<file path="src/rtl/led_sched_pkg.sv">
// LED pattern scheduler shared types: command modes, FSM states, field widths.
// Latency: n/a (types and a pure helper function only).
// Backpressure: n/a.
package led_sched_pkg;

    localparam int DIV_SEL_W = 5;
    localparam int MODE_W    = 2;

    typedef enum logic [MODE_W-1:0] {
        MODE_OFF    = 2'd0,
        MODE_ROTATE = 2'd1,
        MODE_BOUNCE = 2'd2,
        MODE_BLINK  = 2'd3
    } mode_e;

    typedef enum logic [2:0] {
        S_OFF,
        S_ROTATE,
        S_BOUNCE_UP,
        S_BOUNCE_DN,
        S_BLINK_ON,
        S_BLINK_OFF
    } state_e;

    // Entry state for a freshly applied command.
    function automatic state_e first_state(input mode_e m);
        case (m)
            MODE_ROTATE: return S_ROTATE;
            MODE_BOUNCE: return S_BOUNCE_UP;
            MODE_BLINK:  return S_BLINK_ON;
            default:     return S_OFF;
        endcase
    endfunction

endpackage

</file>
<file path="src/rtl/led_pattern_sched_if.sv">
// Command channel of the LED pattern scheduler: {mode, div_sel[, bright]} over valid/ready.
// Latency: n/a (signal bundle only).
// Backpressure: cmd_ready from the scheduler; a command is taken only when valid && ready.
// Build option: LED_PATTERN_SCHED_PWM_EN adds cmd_bright.
// Ports: cmd_valid, cmd_ready, cmd_mode[1:0], cmd_div_sel[4:0], cmd_bright[3:0] (PWM build only).
interface led_pattern_sched_if;
    import led_sched_pkg::*;

    logic                 cmd_valid;
    logic                 cmd_ready;
    logic [MODE_W-1:0]    cmd_mode;
    logic [DIV_SEL_W-1:0] cmd_div_sel;
`ifdef LED_PATTERN_SCHED_PWM_EN
    logic [3:0]           cmd_bright;

    modport master (output cmd_valid, cmd_mode, cmd_div_sel, cmd_bright, input cmd_ready);
    modport slave  (input cmd_valid, cmd_mode, cmd_div_sel, cmd_bright, output cmd_ready);
`else
    modport master (output cmd_valid, cmd_mode, cmd_div_sel, input cmd_ready);
    modport slave  (input cmd_valid, cmd_mode, cmd_div_sel, output cmd_ready);
`endif

endinterface

</file>
<file path="src/rtl/led_tick_gen.sv">
// Step prescaler: free-running counter, tick when the low div_sel bits are all ones.
// Latency: tick/heartbeat are combinational from the counter register; clr takes effect next cycle.
// Backpressure: none; free-running.
// Ports: clk, rst_n, clr (sync clear to 0), div_sel[4:0], tick, heartbeat (counter MSB).
module led_tick_gen
    import led_sched_pkg::*;
#(
    parameter int TICK_W = 24
) (
    input  logic                 clk,
    input  logic                 rst_n,
    input  logic                 clr,
    input  logic [DIV_SEL_W-1:0] div_sel,
    output logic                 tick,
    output logic                 heartbeat
);

    logic [TICK_W-1:0] cnt;
    logic [TICK_W-1:0] mask;

    always_ff @(posedge clk or negedge rst_n) begin
        if (!rst_n) begin
            cnt <= '0;
        end else if (clr) begin
            cnt <= '0;
        end else begin
            cnt <= cnt + 1'b1;
        end
    end

    // Mask of the low div_sel bits. The loop only spans TICK_W bits, so any
    // div_sel >= TICK_W saturates to an all-ones mask: that is the clamp.
    always_comb begin
        mask = '0;
        for (int i = 0; i < TICK_W; i++) begin
            mask[i] = (i < int'(div_sel));
        end
    end

    // div_sel = 0 gives an empty mask, so tick is high every cycle.
    assign tick      = ((cnt & mask) == mask);
    assign heartbeat = cnt[TICK_W-1];

endmodule

</file>
<file path="src/rtl/led_pattern_sched.sv">
// Command-driven LED pattern scheduler (OFF/ROTATE/BOUNCE/BLINK), commands applied on step boundaries.
// Latency: command applies 1 cycle after accept from OFF, else at the first later tick; leds lag state by 1 cycle.
// Backpressure: single pending slot; cmd_ready is low while a command waits to apply.
// Build option: LED_PATTERN_SCHED_PWM_EN adds per-command brightness via a 4-bit PWM gate.
// Ports: clk, rst_n, cmd (slave command channel), leds[NUM_LEDS], heartbeat, step_pos.
module led_pattern_sched
    import led_sched_pkg::*;
#(
    parameter int NUM_LEDS        = 4,
    parameter int TICK_W          = 24,
    parameter int DEFAULT_DIV_SEL = 23
) (
    input  logic                        clk,
    input  logic                        rst_n,
    led_pattern_sched_if.slave          cmd,
    output logic [NUM_LEDS-1:0]         leds,
    output logic                        heartbeat,
    output logic [$clog2(NUM_LEDS)-1:0] step_pos
);

    localparam int                POS_W = $clog2(NUM_LEDS);
    localparam logic [POS_W-1:0]  LAST  = POS_W'(NUM_LEDS - 1);

    state_e               state;
    logic [POS_W-1:0]     pos;
    logic                 pend_vld;
    mode_e                pend_mode;
    logic [DIV_SEL_W-1:0] pend_div;
    logic [DIV_SEL_W-1:0] div_q;

    logic                 tick;
    logic                 accept;
    logic                 apply;
    logic                 lit_en;
    logic [NUM_LEDS-1:0]  pattern;

    assign cmd.cmd_ready = !pend_vld;
    assign accept        = cmd.cmd_valid && !pend_vld;
    // OFF has no step boundary to protect, so the command goes in immediately.
    assign apply         = pend_vld && ((state == S_OFF) || tick);

    led_tick_gen #(
        .TICK_W (TICK_W)
    ) u_tick (
        .clk       (clk),
        .rst_n     (rst_n),
        .clr       (apply),
        .div_sel   (div_q),
        .tick      (tick),
        .heartbeat (heartbeat)
    );

`ifdef LED_PATTERN_SCHED_PWM_EN
    logic [3:0] pwm_cnt;
    logic [3:0] bright_q;
    logic [3:0] pend_bright;

    always_ff @(posedge clk or negedge rst_n) begin
        if (!rst_n) begin
            pwm_cnt     <= '0;
            bright_q    <= 4'd15;
            pend_bright <= '0;
        end else begin
            pwm_cnt <= pwm_cnt + 1'b1;
            if (accept) pend_bright <= cmd.cmd_bright;
            if (apply)  bright_q    <= pend_bright;
        end
    end

    assign lit_en = (pwm_cnt < bright_q);
`else
    assign lit_en = 1'b1;
`endif

    always_comb begin
        pattern = '0;
        case (state)
            S_ROTATE, S_BOUNCE_UP, S_BOUNCE_DN: pattern[pos] = 1'b1;
            S_BLINK_ON:                         pattern      = '1;
            default:                            pattern      = '0;
        endcase
    end

    always_ff @(posedge clk or negedge rst_n) begin
        if (!rst_n) begin
            state     <= S_OFF;
            pos       <= '0;
            pend_vld  <= 1'b0;
            pend_mode <= MODE_OFF;
            pend_div  <= '0;
            div_q     <= DIV_SEL_W'(DEFAULT_DIV_SEL);
            leds      <= '0;
            step_pos  <= '0;
        end else begin
            // Outputs reflect the state/pos held before this edge.
            leds     <= pattern & {NUM_LEDS{lit_en}};
            step_pos <= pos;

            if (accept) begin
                pend_vld  <= 1'b1;
                pend_mode <= mode_e'(cmd.cmd_mode);
                pend_div  <= cmd.cmd_div_sel;
            end

            if (apply) begin
                pend_vld <= 1'b0;
                div_q    <= pend_div;
                pos      <= '0;
                state    <= first_state(pend_mode);
            end else if (tick) begin
                case (state)
                    S_ROTATE: begin
                        pos <= (pos == LAST) ? '0 : pos + POS_W'(1);
                    end
                    S_BOUNCE_UP: begin
                        if (pos == LAST) begin
                            state <= S_BOUNCE_DN;
                            pos   <= LAST - POS_W'(1);
                        end else begin
                            pos <= pos + POS_W'(1);
                        end
                    end
                    S_BOUNCE_DN: begin
                        if (pos == '0) begin
                            state <= S_BOUNCE_UP;
                            pos   <= POS_W'(1);
                        end else begin
                            pos <= pos - POS_W'(1);
                        end
                    end
                    S_BLINK_ON:  state <= S_BLINK_OFF;
                    S_BLINK_OFF: state <= S_BLINK_ON;
                    default:     state <= state;
                endcase
            end
        end
    end

endmodule

</file>
<file path="src/flat_wrapper.sv">
// flat-port wrapper written by rule: the top's interface ports become plain ports
module led_pattern_sched_flat import led_sched_pkg::*;
#(
    parameter int NUM_LEDS        = 4,
    parameter int TICK_W          = 24,
    parameter int DEFAULT_DIV_SEL = 23
)
  (clk, rst_n, leds, heartbeat, step_pos, cmd_cmd_valid, cmd_cmd_mode, cmd_cmd_div_sel, cmd_cmd_ready);
  led_pattern_sched_if cmd_i ();
  input  logic clk;
  input  logic rst_n;
  output logic [NUM_LEDS-1:0] leds;
  output logic heartbeat;
  output logic [$clog2(NUM_LEDS)-1:0] step_pos;
  input wire logic [$bits(cmd_i.cmd_valid)-1:0] cmd_cmd_valid;
  input wire logic [$bits(cmd_i.cmd_mode)-1:0] cmd_cmd_mode;
  input wire logic [$bits(cmd_i.cmd_div_sel)-1:0] cmd_cmd_div_sel;
  output wire logic [$bits(cmd_i.cmd_ready)-1:0] cmd_cmd_ready;
  assign cmd_i.cmd_valid = cmd_cmd_valid;
  assign cmd_i.cmd_mode = cmd_cmd_mode;
  assign cmd_i.cmd_div_sel = cmd_cmd_div_sel;
  assign cmd_cmd_ready = cmd_i.cmd_ready;
  led_pattern_sched #(.NUM_LEDS(NUM_LEDS), .TICK_W(TICK_W), .DEFAULT_DIV_SEL(DEFAULT_DIV_SEL)) u_core (.clk(clk), .rst_n(rst_n), .cmd(cmd_i), .leds(leds), .heartbeat(heartbeat), .step_pos(step_pos));
endmodule
</file>
<file path="config.mk">
export PLATFORM = asap7
export DESIGN_NAME = led_pattern_sched_flat
export DESIGN_NICKNAME = d
export VERILOG_FILES = /design/src/rtl/led_sched_pkg.sv /design/src/rtl/led_pattern_sched_if.sv /design/src/rtl/led_tick_gen.sv /design/src/rtl/led_pattern_sched.sv /design/src/flat_wrapper.sv
export SDC_FILE = /design/constraint.sdc
export NUM_CORES = 1
export LEC_CHECK = 0
export ABC_CLOCK_PERIOD_IN_PS = 719
export BUFFER_PORTS_ARGS = -buffer_cell BUFx2_ASAP7_75t_R
export CORE_UTILIZATION = 61
export CORNER = WC
export CTS_CLUSTER_SIZE = 30
export DETAILED_ROUTE_END_ITERATION = 10
export GPL_TIMING_DRIVEN = 0
export PLACE_DENSITY = 0.82
export SLEW_MARGIN = 15
export SYNTH_ARGS = -nofsm -noshare
export SYNTH_HDL_FRONTEND = slang
export SYNTH_SLANG_ARGS = --single-unit
</file>
<file path="constraint.sdc">
# times in ps, capacitances in fF
create_clock -name clk -period 719 [get_ports clk]
set_input_delay 0 -clock clk [delete_from_list [all_inputs] [get_ports clk]]
set_output_delay 0 -clock clk [all_outputs]
set_load 1 [all_outputs]
</file>
# Word-level counts from Yosys, hierarchy flattened
# Cells that the tools add are included.
[classes] eq_ne=12 bitwise_logic=1 order_cmp=26 n_addsub=3 n_mux=18 reduce_logical=14
[op_table] op="4-bit by 5-bit less-than comparator with 1-bit output (first input constant)" n=8
[op_table] op="5-bit less-than comparator (first input constant)" n=8
[op_table] op="24-bit by 1-bit adder with 24-bit output (second input constant)" n=1
[op_table] op="24-bit bitwise AND" n=1
[op_table] op="24-bit == test" n=1
[op_table] op="24-bit two-way mux" n=1
[op_table] op="3-bit by 5-bit less-than comparator with 1-bit output (first input constant)" n=4
[op_table] op="3-bit two-way mux" n=4
[op_table] op="3-bit one-hot mux with 4 select lines" n=1
[op_table] op="1-bit by 5-bit less-than comparator with 1-bit output (first input constant)" n=2
[op_table] op="2-bit by 5-bit less-than comparator with 1-bit output (first input constant)" n=2
[op_table] op="2-bit two-way mux" n=5
[op_table] op="3-bit one-hot mux with 3 select lines" n=1
[op_table] op="4-bit one-hot mux with 2 select lines" n=1
[op_table] op="2-bit == test (second input constant)" n=3
[op_table] op="3-bit by 2-bit == test with 1-bit output (second input constant)" n=2
[op_table] op="3-bit == test (second input constant)" n=2
[op_table] op="3-bit by 1-bit != test with 1-bit output (second input constant)" n=2
[op_table] op="2-bit one-hot mux with 3 select lines" n=1
[op_table] op="5-bit nonzero test" n=1
[op_table] op="4-bit AND reduction" n=1
[op_table] op="2-bit nonzero test" n=2
[op_table] op="4-bit nonzero test" n=1
[op_table] op="3-bit by 1-bit == test with 1-bit output (second input constant)" n=1
[op_table] op="14 further kinds" n=18
[totals] ff_bits=48 elab_cells=83 output_inout_bits=8

# Logic depth before layout (Yosys ltp)
[logic_depth] word_depth=7 mapped_depth=9 depth_no_buf=7

# Modules after synthesis
# Synthesis repeated with hierarchy kept, for this count alone.
[hier_totals] hier_cells=267 hier_area_um2=39.133
[modules_own_cells] mod="led_tick_gen" seq_area_each_um2=9.098 cells_each=156 n_inst=1 area_per_inst_um2=22.293
[modules_own_cells] mod="led_pattern_sched" seq_area_each_um2=9.098 cells_each=111 n_inst=1 area_per_inst_um2=16.840

# Least setup slack after synthesis
# OpenSTA, ideal clock, no wires.
[synth_path] kind="register to register" start="register u_core.u_tick.cnt[1]" end="register u_core.u_tick.cnt[23]" synth_period_minus_slack_ps=639.3 n_path_buf=0 t_required_ps=685.7 path_slack_ps=79.7 setup_ps=33.3 stages_incl_launch_ff=8 arrival_time_ps=606.0 path_cell_list="DFFASRHQNx1 -> OR5x2 -> OR5x2 -> OR4x2 -> OR5x2 -> OR3x1 -> XNOR2x1 -> AND2x4"
[synth_via] elab_chain_cells=5
[synth_rtl] element="from (decl)" line="led_tick_gen.sv:18" source="logic [TICK_W-1:0] cnt;"
[synth_rtl] element="from (signal assigned)" line="led_tick_gen.sv:27" source="cnt <= cnt + 1'b1;"
[synth_rtl] element="parallel branches: the longest is 4 deep, another holds 24-bit by 1-bit adder with 24-bit output"
[synth_rtl] element="24-bit two-way mux (*)" line="led_tick_gen.sv:24" source="end else if (clr) begin"
# Mark *: on every way between the ends.
# A chain may end at the register's enable or synchronous reset.

# Worst setup path in the final report
[layout_path] start="register u_core.u_tick.cnt[2]" end="register u_core.u_tick.cnt[23]"
# Same word-level chain as after synthesis.

==> impl_metrics.tcl <==
set metrics [dict create \
    status "finished, final reports clean" \
    ir_worst_vdd_uv 607 \
    die_y_microns 9.99 \
    required_ps 777 \
    numCtsBuffers 5 \
    clockBufferDepth 2 \
    clock_power_share 0.324 \
    syn2layout_area_growth_pct 20.2 \
    cts.sinks 48 \
    cts_hold_buf 28 \
    port_buffers 17 \
    clock.fmax_ghz 1.48 \
    worstHoldStart "cmd_cmd_mode[0]" \
    syn_area_per_cell_sq_um 0.143 \
    routedWlPerCell_microns 1.49 \
    finalCriticalPeriod_ps 677 \
    synth_seq_area_share 0.468 \
    worstPathCellList "OR5x2, OR5x2, OR4x2, OR5x2, OR3x1, XNOR2x1, AND2x4" \
    p_switching_uw 29.1 \
    dp_hpwl_microns 432 \
    insertion_delay_ps 86 \
    layout_common_cells "59 x BUFx2, 48 x DFFASRHQNx1, 48 x TIEHIx1" \
    tns_ps 0 \
    synth.distinct_cells 35 \
    htree_levels 2 \
    period_share 0.941 \
    rr_worst_depth 7 \
    worstPathArrival_ps 735 \
    hold_end "u_core.pend_mode[0]" \
    cts_setup_buffers 0 \
    skew_ps 11.0 \
    synth_seq_cells 48 \
    synth_xor_area_frac 0.0292 \
    nFillCells 318 \
    stdcell_count 430 \
    critical-path-top-delay-family "simple AND/OR/NAND/NOR gates" \
    dieArea_sq_um 99.7 \
    crit_path_top_delay_cell "DFFASRHQNx1" \
    timing.hold.ws_ps 12.3 \
    start_kind "flip-flop" \
    vias 2744 \
    overflow 0 \
    rsz0062_at_grt "no" \
    synth-simple-area-share 0.256 \
    p_leak_nw 528 \
    setup_viol 0 \
    cts_root_buffer "BUFx2" \
    p_comb_frac 0.174 \
    layout-drive-gt1-share 0.341 \
    die_x_microns 9.99 \
    p_total_uw 95.8 \
    max_slew_margin 0.657 \
    ant_nets 0 \
    cts_tree "done" \
    path_max_fanout 6 \
    r2r-start "u_core.u_tick.cnt[2]" \
    start_util 0.626 \
    synthArstFlopShare 1.00 \
    layout_commonest_cell "BUFx2" \
    grt_pass1_wl_mm 1.11 \
    min_path_type "primary input to flip-flop" \
    n_antenna_cell 0 \
    worst_pin_slew_ps 110 \
    path_buf_inv 0 \
    cpPeakStageDelay_ps 137 \
    synth_flop_cell "DFFASRHQNx1" \
    track_usage 0.0843 \
    fin_ws_ps 42.2 \
    synth-adder-area-share 0 \
    syn_inst 272 \
    core.rowCount 29 \
    p_per_area_mw_per_mm2 2050 \
    netSwitchingFraction 0.304 \
    ios 18 \
    hold_depth 5 \
    synth_compound_area_frac 0.188 \
    clk_pin_slew_ps 70 \
    crit_top_cell "OR5x2" \
    routed_wl_microns 639 \
    dp_slack_ps 58.4 \
    synth_comb_area_leader "simple AND/OR/NAND/NOR gates" \
    end_kind "flip-flop" \
    gp_congestion 0.540 \
    vias_per_cell 6.38 \
    p_seq_frac 0.502 \
    drt_pass1_iterations 4 \
    post-route-drc-count 0 \
    setup.worst_path.class "flip-flop to flip-flop" \
    intPower_uw 66.1 \
    rrSetupSlack_ps 42 \
    core_sq_um 62.2 \
    dr.first_iter.drc_count 43 \
    dp.cells 394 \
    final_hold_viol_count 0 \
    synth_warnings 1 \
    maxSlewViolCount 0 \
    grt_max_degree 49 \
    syn_area_sq_um 38.9 \
    final_nets 381 \
    r2r-end "u_core.u_tick.cnt[23]" \
    grt_pass1_vias 2558 \
    drv_cap 0 \
]
kinds of logic (layout without fill, tap and decap cells):
kind of cell / after synthesis / in the layout
buffers and inverters: 42 / 95
xor gates and xnor gates: 7 / 7
other: 1 / 48
AOI/OAI and AO/OA: 65 / 65
DFF: 48 / 48
and+or+nand+nor: 109 / 109
tightest hold or removal path, cell delays in order:
cell    delay [ps]
BUFx2           23
BUFx2           26
BUFx2           26
OA21x2          34
BUFx2           26
worst max path at each step:
| stage | from | endpoint | slack [ps] | cells after the start |
|---|---|---|---|---|
| finish | u_core.u_tick.cnt[2] | u_core.u_tick.cnt[23] | 42 | 7 |
| floorplan | u_core.u_tick.cnt[1] | u_core.u_tick.cnt[23] | 80 | 7 |
| CTS | u_core.u_tick.cnt[2] | u_core.u_tick.cnt[23] | 45 | 7 |
| global placement | u_core.u_tick.cnt[2] | u_core.u_tick.cnt[23] | 58 | 7 |
| global route | u_core.u_tick.cnt[2] | u_core.u_tick.cnt[23] | 25 | 7 |
| detailed placement | u_core.u_tick.cnt[2] | u_core.u_tick.cnt[23] | 58 | 7 |
through the flow:
| step | cell area (sq um) | utilization |
|---|---|---|
| finish | 46.8 | 0.753 |
| global route | 46.8 | 0.753 |
| CTS | 46.8 | 0.753 |
| detailed placement | 43.9 | 0.706 |
| global placement | 43.9 | 0.706 |
| floorplan | 41.0 | - |
cell usage after synthesis, types with 4 or more instances:
cell type / instances / area share
AND2x2: 20 / 0.045
INVx1: 30 / 0.034
DFFASRHQNx1: 48 / 0.47
AO21x1: 19 / 0.043
NAND2x1: 24 / 0.054
XNOR2x2: 5 / 0.021
OAI21x1: 8 / 0.024
OR2x2: 5 / 0.011
AND3x1: 20 / 0.045
OR3x1: 17 / 0.038
NOR2x1: 9 / 0.020
BUFx2: 11 / 0.021
OA211x2: 8 / 0.024
AND4x1: 4 / 0.010
OA21x2: 12 / 0.031
AOI21x1: 6 / 0.018
power by group through the flow:
stage / clock [mW] / sequential (mW) / combinational, mW
final: 0.0310 / 0.0481 / 0.0167
after global routing: 0.0333 / 0.0483 / 0.0178
after CTS: 0.0317 / 0.0480 / 0.0163
after detailed placement: 0 / 0.0494 / 0.0117
after global placement: 0 / 0.0494 / 0.0115
after floorplan: 0 / 0.0492 / 0.00910
metal layers:
metal  wire, microns  share of wire  GRT usage  vias up
M3               333           0.52      0.181      138
M5                 8          0.013     0.0176        0
M4                52          0.081     0.0226       18
M6                 0              0          0        0
M1                 -              -          -     1075
M7                 0              0          0        -
M2               245           0.38      0.188     1513
cell type report:
cell class                 count  area [sq um]  share of cell area
multi-input combinational    181          18.4               0.393
sequential                    48          18.2               0.389
timing repair buffer          45          3.40              0.0726
inverter                      30          1.31              0.0281
tap                           58          1.69              0.0362
tie                           48          2.10              0.0449
clock inverter                 2         0.160             0.00343
buffer                        12         0.948              0.0203
clock buffer                   6         0.569              0.0122
registers in the layout, summed over array words and instances (netlist names):
| signal | cells |
|---|---|
| u_core.pend_mode | 2 |
| u_core.step_pos | 2 |
| u_core.div_q | 5 |
| u_core.pend_vld | 1 |
| u_core.state | 3 |
| u_core.pos | 2 |
| u_core.u_tick.cnt | 24 |
| u_core.pend_div | 5 |
| u_core.leds | 4 |
(Power assumes the default switching activity.)
